<file path="src/rtl/ready_sequencer_if.sv">
// Handshake bundle between the ready sequencer and its requester/consumer.
// Latency n/a; start/ack are level-sampled, ready is held until ack or timeout.
interface ready_sequencer_if #(
    parameter int CNT_W = 8
);
    logic             start;
    logic             ack;
    logic             ready;
    logic             busy;
    logic             done;
    logic             err;
    logic [CNT_W-1:0] txn_cnt;

    modport master (
        output start,
        output ack,
        input  ready,
        input  busy,
        input  done,
        input  err,
        input  txn_cnt
    );

    modport slave (
        input  start,
        input  ack,
        output ready,
        output busy,
        output done,
        output err,
        output txn_cnt
    );
endinterface

</file>
<file path="src/rtl/ready_sequencer.sv">
// Raises a registered ready WAIT_CYCLES edges after start; holds it until ack or ACK_TIMEOUT.
// No backpressure: start is taken only in IDLE/ERR, ack only in READY, anything else is ignored.
module ready_sequencer #(
    parameter int WAIT_CYCLES = 4,
    parameter int ACK_TIMEOUT = 8,
    parameter int CNT_W       = 8
) (
    input  logic             clk,
    input  logic             rst,
    ready_sequencer_if.slave bus
);

    localparam int WAIT_W = 8;
    localparam int HOLD_W = (ACK_TIMEOUT > 2) ? $clog2(ACK_TIMEOUT) : 1;

    typedef enum logic [1:0] {
        ST_IDLE  = 2'd0,
        ST_WAIT  = 2'd1,
        ST_READY = 2'd2,
        ST_ERR   = 2'd3
    } state_e;

    state_e             state_q, state_d;
    logic [WAIT_W-1:0]  wait_q, wait_d;
    logic [HOLD_W-1:0]  hold_q, hold_d;
    logic [CNT_W-1:0]   txn_q, txn_d;
    logic               ready_q, ready_d;
    logic               busy_q, busy_d;
    logic               done_q, done_d;
    logic               err_q, err_d;

    // Inputs are only read inside the states that sample them, so an X elsewhere never reaches state.
    always_comb begin
        state_d = state_q;
        wait_d  = wait_q;
        hold_d  = hold_q;
        txn_d   = txn_q;
        ready_d = 1'b0;
        busy_d  = 1'b0;
        done_d  = 1'b0;
        err_d   = err_q;
        case (state_q)
            ST_IDLE: begin
                if (bus.start) begin
                    state_d = ST_WAIT;
                    wait_d  = '0;
                    busy_d  = 1'b1;
                end
            end
            ST_WAIT: begin
                busy_d = 1'b1;
                if (wait_q == WAIT_W'(WAIT_CYCLES - 1)) begin
                    state_d = ST_READY;
                    hold_d  = '0;
                    ready_d = 1'b1;
                end else begin
                    wait_d = wait_q + 1'b1;
                end
            end
            ST_READY: begin
                if (bus.ack) begin
                    state_d = ST_IDLE;
                    done_d  = 1'b1;
                    txn_d   = txn_q + 1'b1;
                end else if ((ACK_TIMEOUT != 0) && (hold_q == HOLD_W'(ACK_TIMEOUT - 1))) begin
                    state_d = ST_ERR;
                    err_d   = 1'b1;
                end else begin
                    ready_d = 1'b1;
                    busy_d  = 1'b1;
                    hold_d  = hold_q + 1'b1;
                end
            end
            ST_ERR: begin
                if (bus.start) begin
                    state_d = ST_WAIT;
                    wait_d  = '0;
                    err_d   = 1'b0;
                    busy_d  = 1'b1;
                end
            end
            default: begin
                state_d = ST_IDLE;
            end
        endcase
    end

    always_ff @(posedge clk) begin
        if (rst) begin
            state_q <= ST_IDLE;
            wait_q  <= '0;
            hold_q  <= '0;
            txn_q   <= '0;
            ready_q <= 1'b0;
            busy_q  <= 1'b0;
            done_q  <= 1'b0;
            err_q   <= 1'b0;
        end else begin
            state_q <= state_d;
            wait_q  <= wait_d;
            hold_q  <= hold_d;
            txn_q   <= txn_d;
            ready_q <= ready_d;
            busy_q  <= busy_d;
            done_q  <= done_d;
            err_q   <= err_d;
        end
    end

    assign bus.ready   = ready_q;
    assign bus.busy    = busy_q;
    assign bus.done    = done_q;
    assign bus.err     = err_q;
    assign bus.txn_cnt = txn_q;

endmodule

</file>
<file path="src/flat_wrapper.sv">
// flat-port wrapper written by rule: the top's interface ports become plain ports
module ready_sequencer_flat 
#(
    parameter int WAIT_CYCLES = 4,
    parameter int ACK_TIMEOUT = 8,
    parameter int CNT_W       = 8
)
  (clk, rst, bus_start, bus_ack, bus_ready, bus_busy, bus_done, bus_err, bus_txn_cnt);
  ready_sequencer_if #(.CNT_W(CNT_W)) bus_i ();
  input  logic clk;
  input  logic rst;
  input wire logic [$bits(bus_i.start)-1:0] bus_start;
  input wire logic [$bits(bus_i.ack)-1:0] bus_ack;
  output wire logic [$bits(bus_i.ready)-1:0] bus_ready;
  output wire logic [$bits(bus_i.busy)-1:0] bus_busy;
  output wire logic [$bits(bus_i.done)-1:0] bus_done;
  output wire logic [$bits(bus_i.err)-1:0] bus_err;
  output wire logic [$bits(bus_i.txn_cnt)-1:0] bus_txn_cnt;
  assign bus_i.start = bus_start;
  assign bus_i.ack = bus_ack;
  assign bus_ready = bus_i.ready;
  assign bus_busy = bus_i.busy;
  assign bus_done = bus_i.done;
  assign bus_err = bus_i.err;
  assign bus_txn_cnt = bus_i.txn_cnt;
  ready_sequencer #(.WAIT_CYCLES(WAIT_CYCLES), .ACK_TIMEOUT(ACK_TIMEOUT), .CNT_W(CNT_W)) u_core (.clk(clk), .rst(rst), .bus(bus_i));
endmodule
</file>
<file path="config.mk">
export PLATFORM = asap7
export DESIGN_NAME = ready_sequencer_flat
export DESIGN_NICKNAME = d
export VERILOG_FILES = /design/src/rtl/ready_sequencer_if.sv /design/src/rtl/ready_sequencer.sv /design/src/flat_wrapper.sv
export SDC_FILE = /design/constraint.sdc
export NUM_CORES = 1
export LEC_CHECK = 0
export BUFFER_PORTS_ARGS = -buffer_cell BUFx2_ASAP7_75t_R
export CAP_MARGIN = 20
export CORE_UTILIZATION = 40
export CORNER = WC
export DETAILED_ROUTE_END_ITERATION = 10
export GPL_TIMING_DRIVEN = 0
export PLACE_DENSITY = 0.68
export SYNTH_ARGS = -nofsm -noshare
export SYNTH_HDL_FRONTEND = slang
export SYNTH_SLANG_ARGS = --single-unit
</file>
<file path="constraint.sdc">
# times in ps, capacitances in fF
create_clock -name clk -period 440 [get_ports clk]
set_clock_uncertainty 5 [all_clocks]
set_input_delay 88 -clock clk [delete_from_list [all_inputs] [get_ports clk]]
set_output_delay 88 -clock clk [all_outputs]
set_load 5 [all_outputs]
</file>
==> results of run 1 <==
-- stage by stage --
stage | utilization, % | instance area (um2) | hold slack [ps] | setup slack [ps]
after floorplan | - | 19.26 | 77.62 | 66.37
after global placement | 46.59 | 21.74 | 80.53 | 54.13
after detailed placement | 46.59 | 21.74 | 80.00 | 52.53
after CTS | 47.50 | 22.16 | 45.17 | 38.97
after global routing | 47.50 | 22.16 | 41.88 | 31.12
final | 47.50 | 22.16 | 45.74 | 40.10
-- layer usage --
| metal | part of all wire [%] | vias up | track usage (%) |
|---|---|---|---|
| M6 | 0 | 0 | 0 |
| M5 | 3.9 | 0 | 2.308 |
| M2 | 38 | 721 | 11.81 |
| M4 | 7.9 | 14 | 1.836 |
| M3 | 49 | 63 | 10.67 |
| M1 | - | 568 | - |
| M7 | 0 | - | 0 |
-- power breakdown --
group          switching (mW)  total [mW]  leakage, nW  internal [mW]
clock                  0.0161      0.0292         7.07         0.0130
sequential           0.000368      0.0539         63.6         0.0535
combinational         0.00647      0.0106          218        0.00389
total                  0.0230      0.0936          288         0.0704
-- Yosys cell counts, types with 2 or more instances --
library cell / n / area share, %
OR3x1_ASAP7_75t_R: 7 / 3.2
NAND2x1_ASAP7_75t_R: 9 / 4.1
OAI21x1_ASAP7_75t_R: 2 / 1.2
AO221x1_ASAP7_75t_R: 2 / 1.5
OR2x2_ASAP7_75t_R: 5 / 2.3
OR4x1_ASAP7_75t_R: 5 / 2.6
OR5x1_ASAP7_75t_R: 5 / 3.0
AND4x1_ASAP7_75t_R: 4 / 2.1
AND2x2_ASAP7_75t_R: 6 / 2.7
AND3x1_ASAP7_75t_R: 13 / 5.9
NOR2x1_ASAP7_75t_R: 8 / 3.6
OA21x2_ASAP7_75t_R: 6 / 3.2
AOI21x1_ASAP7_75t_R: 3 / 1.8
XNOR2x2_ASAP7_75t_R: 4 / 3.3
INVx1_ASAP7_75t_R: 24 / 5.5
DFFHQNx1_ASAP7_75t_R: 25 / 38
OA211x2_ASAP7_75t_R: 4 / 2.4
BUFx6f_ASAP7_75t_R: 2 / 1.5
AO21x1_ASAP7_75t_R: 5 / 2.3
BUFx2_ASAP7_75t_R: 5 / 1.9
NOR3x1_ASAP7_75t_R: 2 / 1.7
OAI22x1_ASAP7_75t_R: 2 / 1.5
-- state kept, by name, indices dropped and copies added (netlist names) --
| name | flops |
|---|---|
| u_core.bus.txn_cnt | 8 |
| u_core.state_q | 2 |
| u_core.bus.done | 1 |
| u_core.bus.err | 1 |
| u_core.bus.busy | 1 |
| u_core.bus.ready | 1 |
| u_core.wait_q | 8 |
| u_core.hold_q | 3 |
-- worst min path at each step --
stage,endpoint,slack (ps)
after global routing,u_core.hold_q[2]$_SDFFE_PP0P_,42
after CTS,u_core.hold_q[2]$_SDFFE_PP0P_,45
final,u_core.hold_q[2]$_SDFFE_PP0P_,46
after global placement,u_core.bus.err$_SDFFE_PP0P_,81
after floorplan,u_core.bus.err$_SDFFE_PP0P_,78
after detailed placement,u_core.bus.err$_SDFFE_PP0P_,80
-- kinds of logic after synthesis --
kind of cell | Yosys count | share of synthesized area, %
XOR/XNOR | 4 | 3.331
buffers and inverters | 32 | 9.463
flip-flops | 25 | 37.85
AO/OA/AOI/OAI | 28 | 16.73
AND/OR/NAND/NOR | 66 | 32.63
-- final cells by class --
cell class                 instances  area (um2)
buffer                             8      0.7727
clock buffer                       4      0.4228
fill                             253       24.49
inverter                          24       1.050
multi-input combinational         98       10.15
sequential                        25       7.290
tap                               50       1.458
timing repair buffer              14       1.021
-- worst reg2reg max path: stages (launching register included) --
cell and delay [ps]:
DFFHQNx1_ASAP7_75t_R 115, OR5x1_ASAP7_75t_R 110, OR4x1_ASAP7_75t_R 70, AOI21x1_ASAP7_75t_R 18, OA211x2_ASAP7_75t_R 43, BUFx6f_ASAP7_75t_R 24
==> results.txt, run 1 <==
----------------------------------------------------
[GRT]
  Total routing usage reported by global routing ... under 10%
  First-pass GRT wire length ... approximately 560 um
  Number of global-route vias before repair ... around 1300
  Largest net degree at the start of global routing ... 15
  Remaining global-route overflow ... 0

[STA]
  RSZ-0062 raised after global routing ... false
  Portion of the clock cycle consumed by the worst path in the final layout ... between 90% and 100%
  Pins over their slew limit ... 0
  Number of hold violations in the final report ... 0
  Fin Setup TNS ... 0 ps
  Final setup fails ... 0
  Worst slew pin tran ... ~110 ps
  FMAX ... about 2500 MHz
  Shortest period the worst path allows ... 399.9 ps
  Slew HR ... 65.56%

[Layout]
  Number of nets in the final layout ... approximately 180
  Layout Area Growth over Synthesis ... 15.07%
  Diode count ... 0
  Non-Filler Instances ... about 220
  Leading cell types in the layout, fill and taps excluded ... DFFHQNx1_ASAP7_75t_R, INVx1_ASAP7_75t_R, BUFx2_ASAP7_75t_R
  Proportion of layout cells with a drive suffix above 1 ... 31.21%
  Most common library cell in the layout ignoring fill and taps ... DFFHQNx1_ASAP7_75t_R

[Detailed routing]
  Routed vias/inst ... between 6 and 7
  Antenna Nets Post-Route ... 0
  Routed wl M4 ... 26 um
  Routed wire per std cell ... between 1 and 1.5 um
  Routed length on M2 ... ~130 um
  Wire length on M3 ... between 150 and 200 um
  DR iter-0 viols ... between 50 and 60
  Routed wire length ... ~330 um
  Vias after detailed routing ... about 1400
  Total iterations of the first detailed-routing run ... 2
  Post-detailed-route DRC marker count ... 0

[Critical path]
  Reg-to-Reg Start ... u_core.wait_q[3]$_SDFFE_PP0P_
  Data required, critical path ... 495 ps
  Startpoint Class ... flip-flop
  CP Capture Point ... u_core.wait_q[6]$_SDFFE_PP0P_
  Crit path buf inv count ... 1
  Family with the most delay on the worst path ... simple AND/OR/NAND/NOR gates
  Count of cell instances traversed by the critical path ... 5
  Largest stage delay on the critical path ... 115 ps
  Crit path from ... u_core.wait_q[3]$_SDFFE_PP0P_
  Critical path's slowest cell ... DFFHQNx1_ASAP7_75t_R
  Count of cells along the worst register-to-register path ... 5
  Cell breakdown of the critical path ... OR5x1, OR4x1, AOI21x1, OA211x2, BUFx6f
  Flop-to-flop setup slack ... between 40 and 50 ps
  End of the worst register-to-register path ... u_core.wait_q[6]$_SDFFE_PP0P_
  Category of the critical setup timing path ... reg2reg
  Critical path fanouts, max ... 6
  Crit path arrival time ... roughly 450 ps
  Sort of element at the end of the critical path ... flip-flop

[Floorplanning]
  Vertical extent of the die ... between 8 and 9 um
  Initial Utilization ... roughly two fifths
  Die X ... just under 9 um
  Io pins ... 16
  Total number of placement rows ... 25
  Die outline area ... about 80 um2
  Standard cell core area ... approximately 47 um2

[Synth]
  Number of synthesized register bits ... 25
  Async S/R FF share, synth ... 0%
  Number of warnings issued by yosys ... 1
  Post-synthesis sequential area ratio ... between 30% and 40%
  Post-Synthesis Net Count ... roughly 160
  Post-synth cell types ... 29
  Cell count after synthesis ... 155
  Predominant post-synthesis flop cell ... DFFHQNx1_ASAP7_75t_R
  Post-synth design cell area ... 19.26 um2
  Synthesized area per cell ... between 0.1 and 0.15 um2

[Clock network]
  Cts bufs inserted ... 3
  Buffers inserted during post-CTS setup optimization ... 0
  Clock Pin Slew Worst Setup and Hold Paths ... a little under 70 ps
  CTS-repair resized insts ... 0
  Clock tree from TritonCTS ... built
  Number of hold buffers added after CTS ... 0
  Cell at the root of the clock tree ... BUFx2_ASAP7_75t_R
  Clock insertion delay at the later pin of the skew report ... ~75 ps
  Sink count of the clock tree ... 25
  Clock Path Buffers ... 2
  CTS H-tree depth ... 1

[Place]
  GPL Wtd Cong ... a little under 0.5
  Buffers added on ports ... 14
  HPWL reported at the end of detailed placement ... 252.9 um
  Cells after DPL ... 219

[Power and ir drop]
  Power, Total ... 0.09364 mW
  IR Drop Worst-Case VDD ... 1146 uV
  Cell leakage power ... 288.2 nW
  Power per unit of standard cell area ... ~4200 mW/mm2

[Min path]
  Min-delay worst type ... in2reg
  Hold Path Cell Cnt ... 3
  Min-delay src ... rst

[Status]
  Outcome ... finished clean

[Flow run]
  Max cap viols ... 0

----------------------------------------------------
Power figures use the tool's default switching activity.
==> inputs of run 2 (changes only) <==
Settings changed: ABC_AREA from default to 1, PLACE_DENSITY 0.68 to 0.67.
==> results.txt, run 2 <==
----------------------------------------------------
[Clock network]
  CTS-repair resized insts ... 0 (unchanged)
  Clock Path Buffers ... 2 (unchanged)
  Cts bufs inserted ... 3 (unchanged)
  Sink count of the clock tree ... 25 (unchanged)
  Clock insertion delay at the later pin of the skew report ... 76 ps (about the same)
  Clock Pin Slew Worst Setup and Hold Paths ... 69 ps (+2 ps)
  Number of hold buffers added after CTS ... 0 (unchanged)
  Clock tree from TritonCTS ... built
  Buffers inserted during post-CTS setup optimization ... 0 (unchanged)
  CTS H-tree depth ... 1 (unchanged)
  Cell at the root of the clock tree ... BUFx2_ASAP7_75t_R

[Synth]
  Area fraction of the dominant cell type after synthesis ... 32.55% (-5.3 points)
  Post-synth cell types ... 24 (-17%)
  Number of warnings issued by yosys ... 1 (unchanged)
  Predominant post-synthesis flop cell ... DFFHQNx1_ASAP7_75t_R
  Number of synthesized register bits ... 25 (unchanged)
  Synthesized area per cell ... 0.1217 um2 (-2.0%)
  Async S/R FF share, synth ... 0% (unchanged)
  Cell count after synthesis ... 184 (+19%)
  Post-Synthesis Net Count ... 188 (+18%)
  Cell types with the largest area share after synthesis ... DFFHQNx1_ASAP7_75t_R, NAND2x1_ASAP7_75t_R, NOR2x1_ASAP7_75t_R
  Most frequently used cell type in the post-synthesis netlist ... INVx1_ASAP7_75t_R
  Post-synthesis sequential area ratio ... 32.55% (-5.3 points)
  Top post-synthesis cells by count ... INVx1_ASAP7_75t_R, NAND2x1_ASAP7_75t_R, DFFHQNx1_ASAP7_75t_R
  Post-synth design cell area ... 22.40 um2 (+16%)
  Cell type with the largest total area after synthesis ... DFFHQNx1_ASAP7_75t_R

[Power and ir drop]
  IR Drop Worst-Case VDD ... 1367 uV (+19%)
  Power per unit of standard cell area ... 6331 mW/mm2 (+50%)
  Cell leakage power ... 292.9 nW (+1.6%)
  Power, Total ... 0.1609 mW (+72%)

[Layout]
  Most common library cell in the layout ignoring fill and taps ... INVx1_ASAP7_75t_R
  Proportion of layout cells with a drive suffix above 1 ... 21.29% (-9.9 points)
  Finished Core Util ... 46.78% (-0.72 points)
  Leading cell types in the layout, fill and taps excluded ... INVx1_ASAP7_75t_R, NAND2x1_ASAP7_75t_R, DFFHQNx1_ASAP7_75t_R
  Diode count ... 0 (unchanged)
  Number of nets in the final layout ... 207 (+16%)
  Layout Area Growth over Synthesis ... 13.48%

[Detailed routing]
  Total iterations of the first detailed-routing run ... 3 (+1)
  Routed vias/inst ... 5.426 (-11%)
  Post-detailed-route DRC marker count ... 0 (unchanged)
  Routed length on M2 ... 148 um (+17%)
  DR iter-0 viols ... 12 (-77%)
  Routed wl M4 ... 15 um (-42%)
  Vias after detailed routing ... 1389 (+1.7%)
  Wire length on M3 ... 146 um (-10%)
  Antenna Nets Post-Route ... 0 (unchanged)
  Routed wire length ... 321 um (-3.0%)
  Routed wire per std cell ... 1.254 um (-16%)

[STA]
  Number of hold violations in the final report ... 0 (unchanged)
  RSZ-0062 raised after global routing ... false
  Shortest period the worst path allows ... 407.0 ps (+7.145 ps)
  Final setup fails ... 0 (unchanged)
  Pins over their slew limit ... 0 (unchanged)
  Fin Setup TNS ... 0 ps (unchanged)
  FMAX ... 2457 MHz (-1.8%)
  Slew HR ... 59.91% (-5.6 points)
  Portion of the clock cycle consumed by the worst path in the final layout ... 92.51% (+1.6 points)
  Worst slew pin tran ... 128.3 ps (+18.06 ps)

[GRT]
  Number of global-route vias before repair ... 1340 (+3.0%)
  Largest net degree at the start of global routing ... 15 (unchanged)
  Remaining global-route overflow ... 0 (unchanged)
  GR M4 Demand/Resource ... 1.332% (-0.50 points)
  First-pass GRT wire length ... 562 um (+1.1%)
  M3 demand-to-capacity share in global routing ... 9.094% (-1.6 points)
  Grt M2 use ... 11.89% (+0.075 points)
  Total routing usage reported by global routing ... 4.896% (-0.56 points)
  GRT Max-Usage Layer ... M2

[Critical path]
  Crit path from ... u_core.state_q[0]$_SDFFE_PP0P_
  Startpoint Class ... flip-flop
  Critical path fanouts, max ... 10 (+4)
  Critical path's slowest cell ... DFFHQNx1_ASAP7_75t_R
  Data required, critical path ... 497 ps (+2 ps)
  Most Frequent Cell on Critical Path ... INVx4_ASAP7_75t_R
  Cell breakdown of the critical path ... INVx4, NAND2x2, INVx4, OAI21x1, BUFx12f, AO21x1, AOI21x1
  Reg-to-Reg Start ... u_core.state_q[0]$_SDFFE_PP0P_
  Sort of element at the end of the critical path ... flip-flop
  Crit path arrival time ... 464 ps (+9 ps)
  Category of the critical setup timing path ... reg2reg
  Largest stage delay on the critical path ... 131 ps (+17 ps)

[Flow run]
  Max cap viols ... 0 (unchanged)

[Floorplanning]
  Standard cell core area ... 54.33 um2 (+16%)
  Io pins ... 16 (unchanged)
  Die X ... 9.482 um (+6.1%)
  Initial Utilization ... 41.22% (-0.057 points)
  Vertical extent of the die ... 9.482 um (+6.1%)
  Total number of placement rows ... 27 (+8.0%)
  Die outline area ... 89.91 um2 (+13%)

[Place]
  HPWL reported at the end of detailed placement ... 250.8 um (-0.83%)
  Buffers added on ports ... 14 (unchanged)
  GPL Wtd Cong ... 0.5189 (+6.4%)

[Min path]
  Min-delay src ... rst
  Min-delay worst type ... in2reg

[Status]
  Outcome ... finished clean

----------------------------------------------------
## run 2: cells by family after synthesis
logic type,Yosys count,share of synthesized area (%)
xor gates and xnor gates,3,2.148
DFF,25,32.55
AOI/OAI and AO/OA,38,18.68
and+or+nand+nor,81,37.37
buffers and inverters,37,9.245
## run 2: path summary, 6_finish.rpt
path	endpoint	slack, ps	cells after the start
min reg2reg	u_core.bus.err$_SDFFE_PP0P_	88	2
min	u_core.bus.txn_cnt[1]$_SDFFE_PP0P_	30	2
max	u_core.wait_q[5]$_SDFFE_PP0P_	33	7
max reg2reg	u_core.wait_q[5]$_SDFFE_PP0P_	33	7
## run 2: metal layers
metal / part of all wire (%) / vias to the layer above
M7: 0 / -
M6: 0 / 0
M5: 2.8 / 0
M4: 4.7 / 15
M3: 45 / 32
M2: 46 / 731
M1: - / 611
## run 2: cell type report
type / count / area (um2)
Sequential cell: 25 / 7.290
Tap cell: 54 / 1.575
Inverter: 33 / 1.589
Multi-Input combinational cell: 122 / 13.03
Clock buffer: 4 / 0.4228
Buffer: 4 / 0.4811
Fill cell: 305 / 28.91
Timing Repair Buffer: 14 / 1.021
## run 2: critical path: cells and delay by family, from the launching register on
family | cells | cell delay [ps]
AOI/OAI and AO/OA | 3 | 108
buffers and inverters | 3 | 110
DFF | 1 | 131
and+or+nand+nor | 1 | 34
## run 2: through the flow
| step | area (um2) | worst slack (ps) | hold WS, ps | cells |
|---|---|---|---|---|
| after floorplan | 22.39 | 63.58 | 87.80 | 184 |
| after global placement | 24.99 | 38.62 | 89.89 | 252 |
| after detailed placement | 24.99 | 38.25 | 90.94 | 252 |
| after CTS | 25.41 | 31.32 | 28.62 | 256 |
| after global routing | 25.41 | 15.13 | 27.11 | 256 |
| final | 25.41 | 32.96 | 29.82 | 256 |
## run 2: power breakdown
part           internal, mW  switching, mW
Sequential           0.0615        0.00670
Clock                0.0130         0.0164
Combinational        0.0210         0.0419
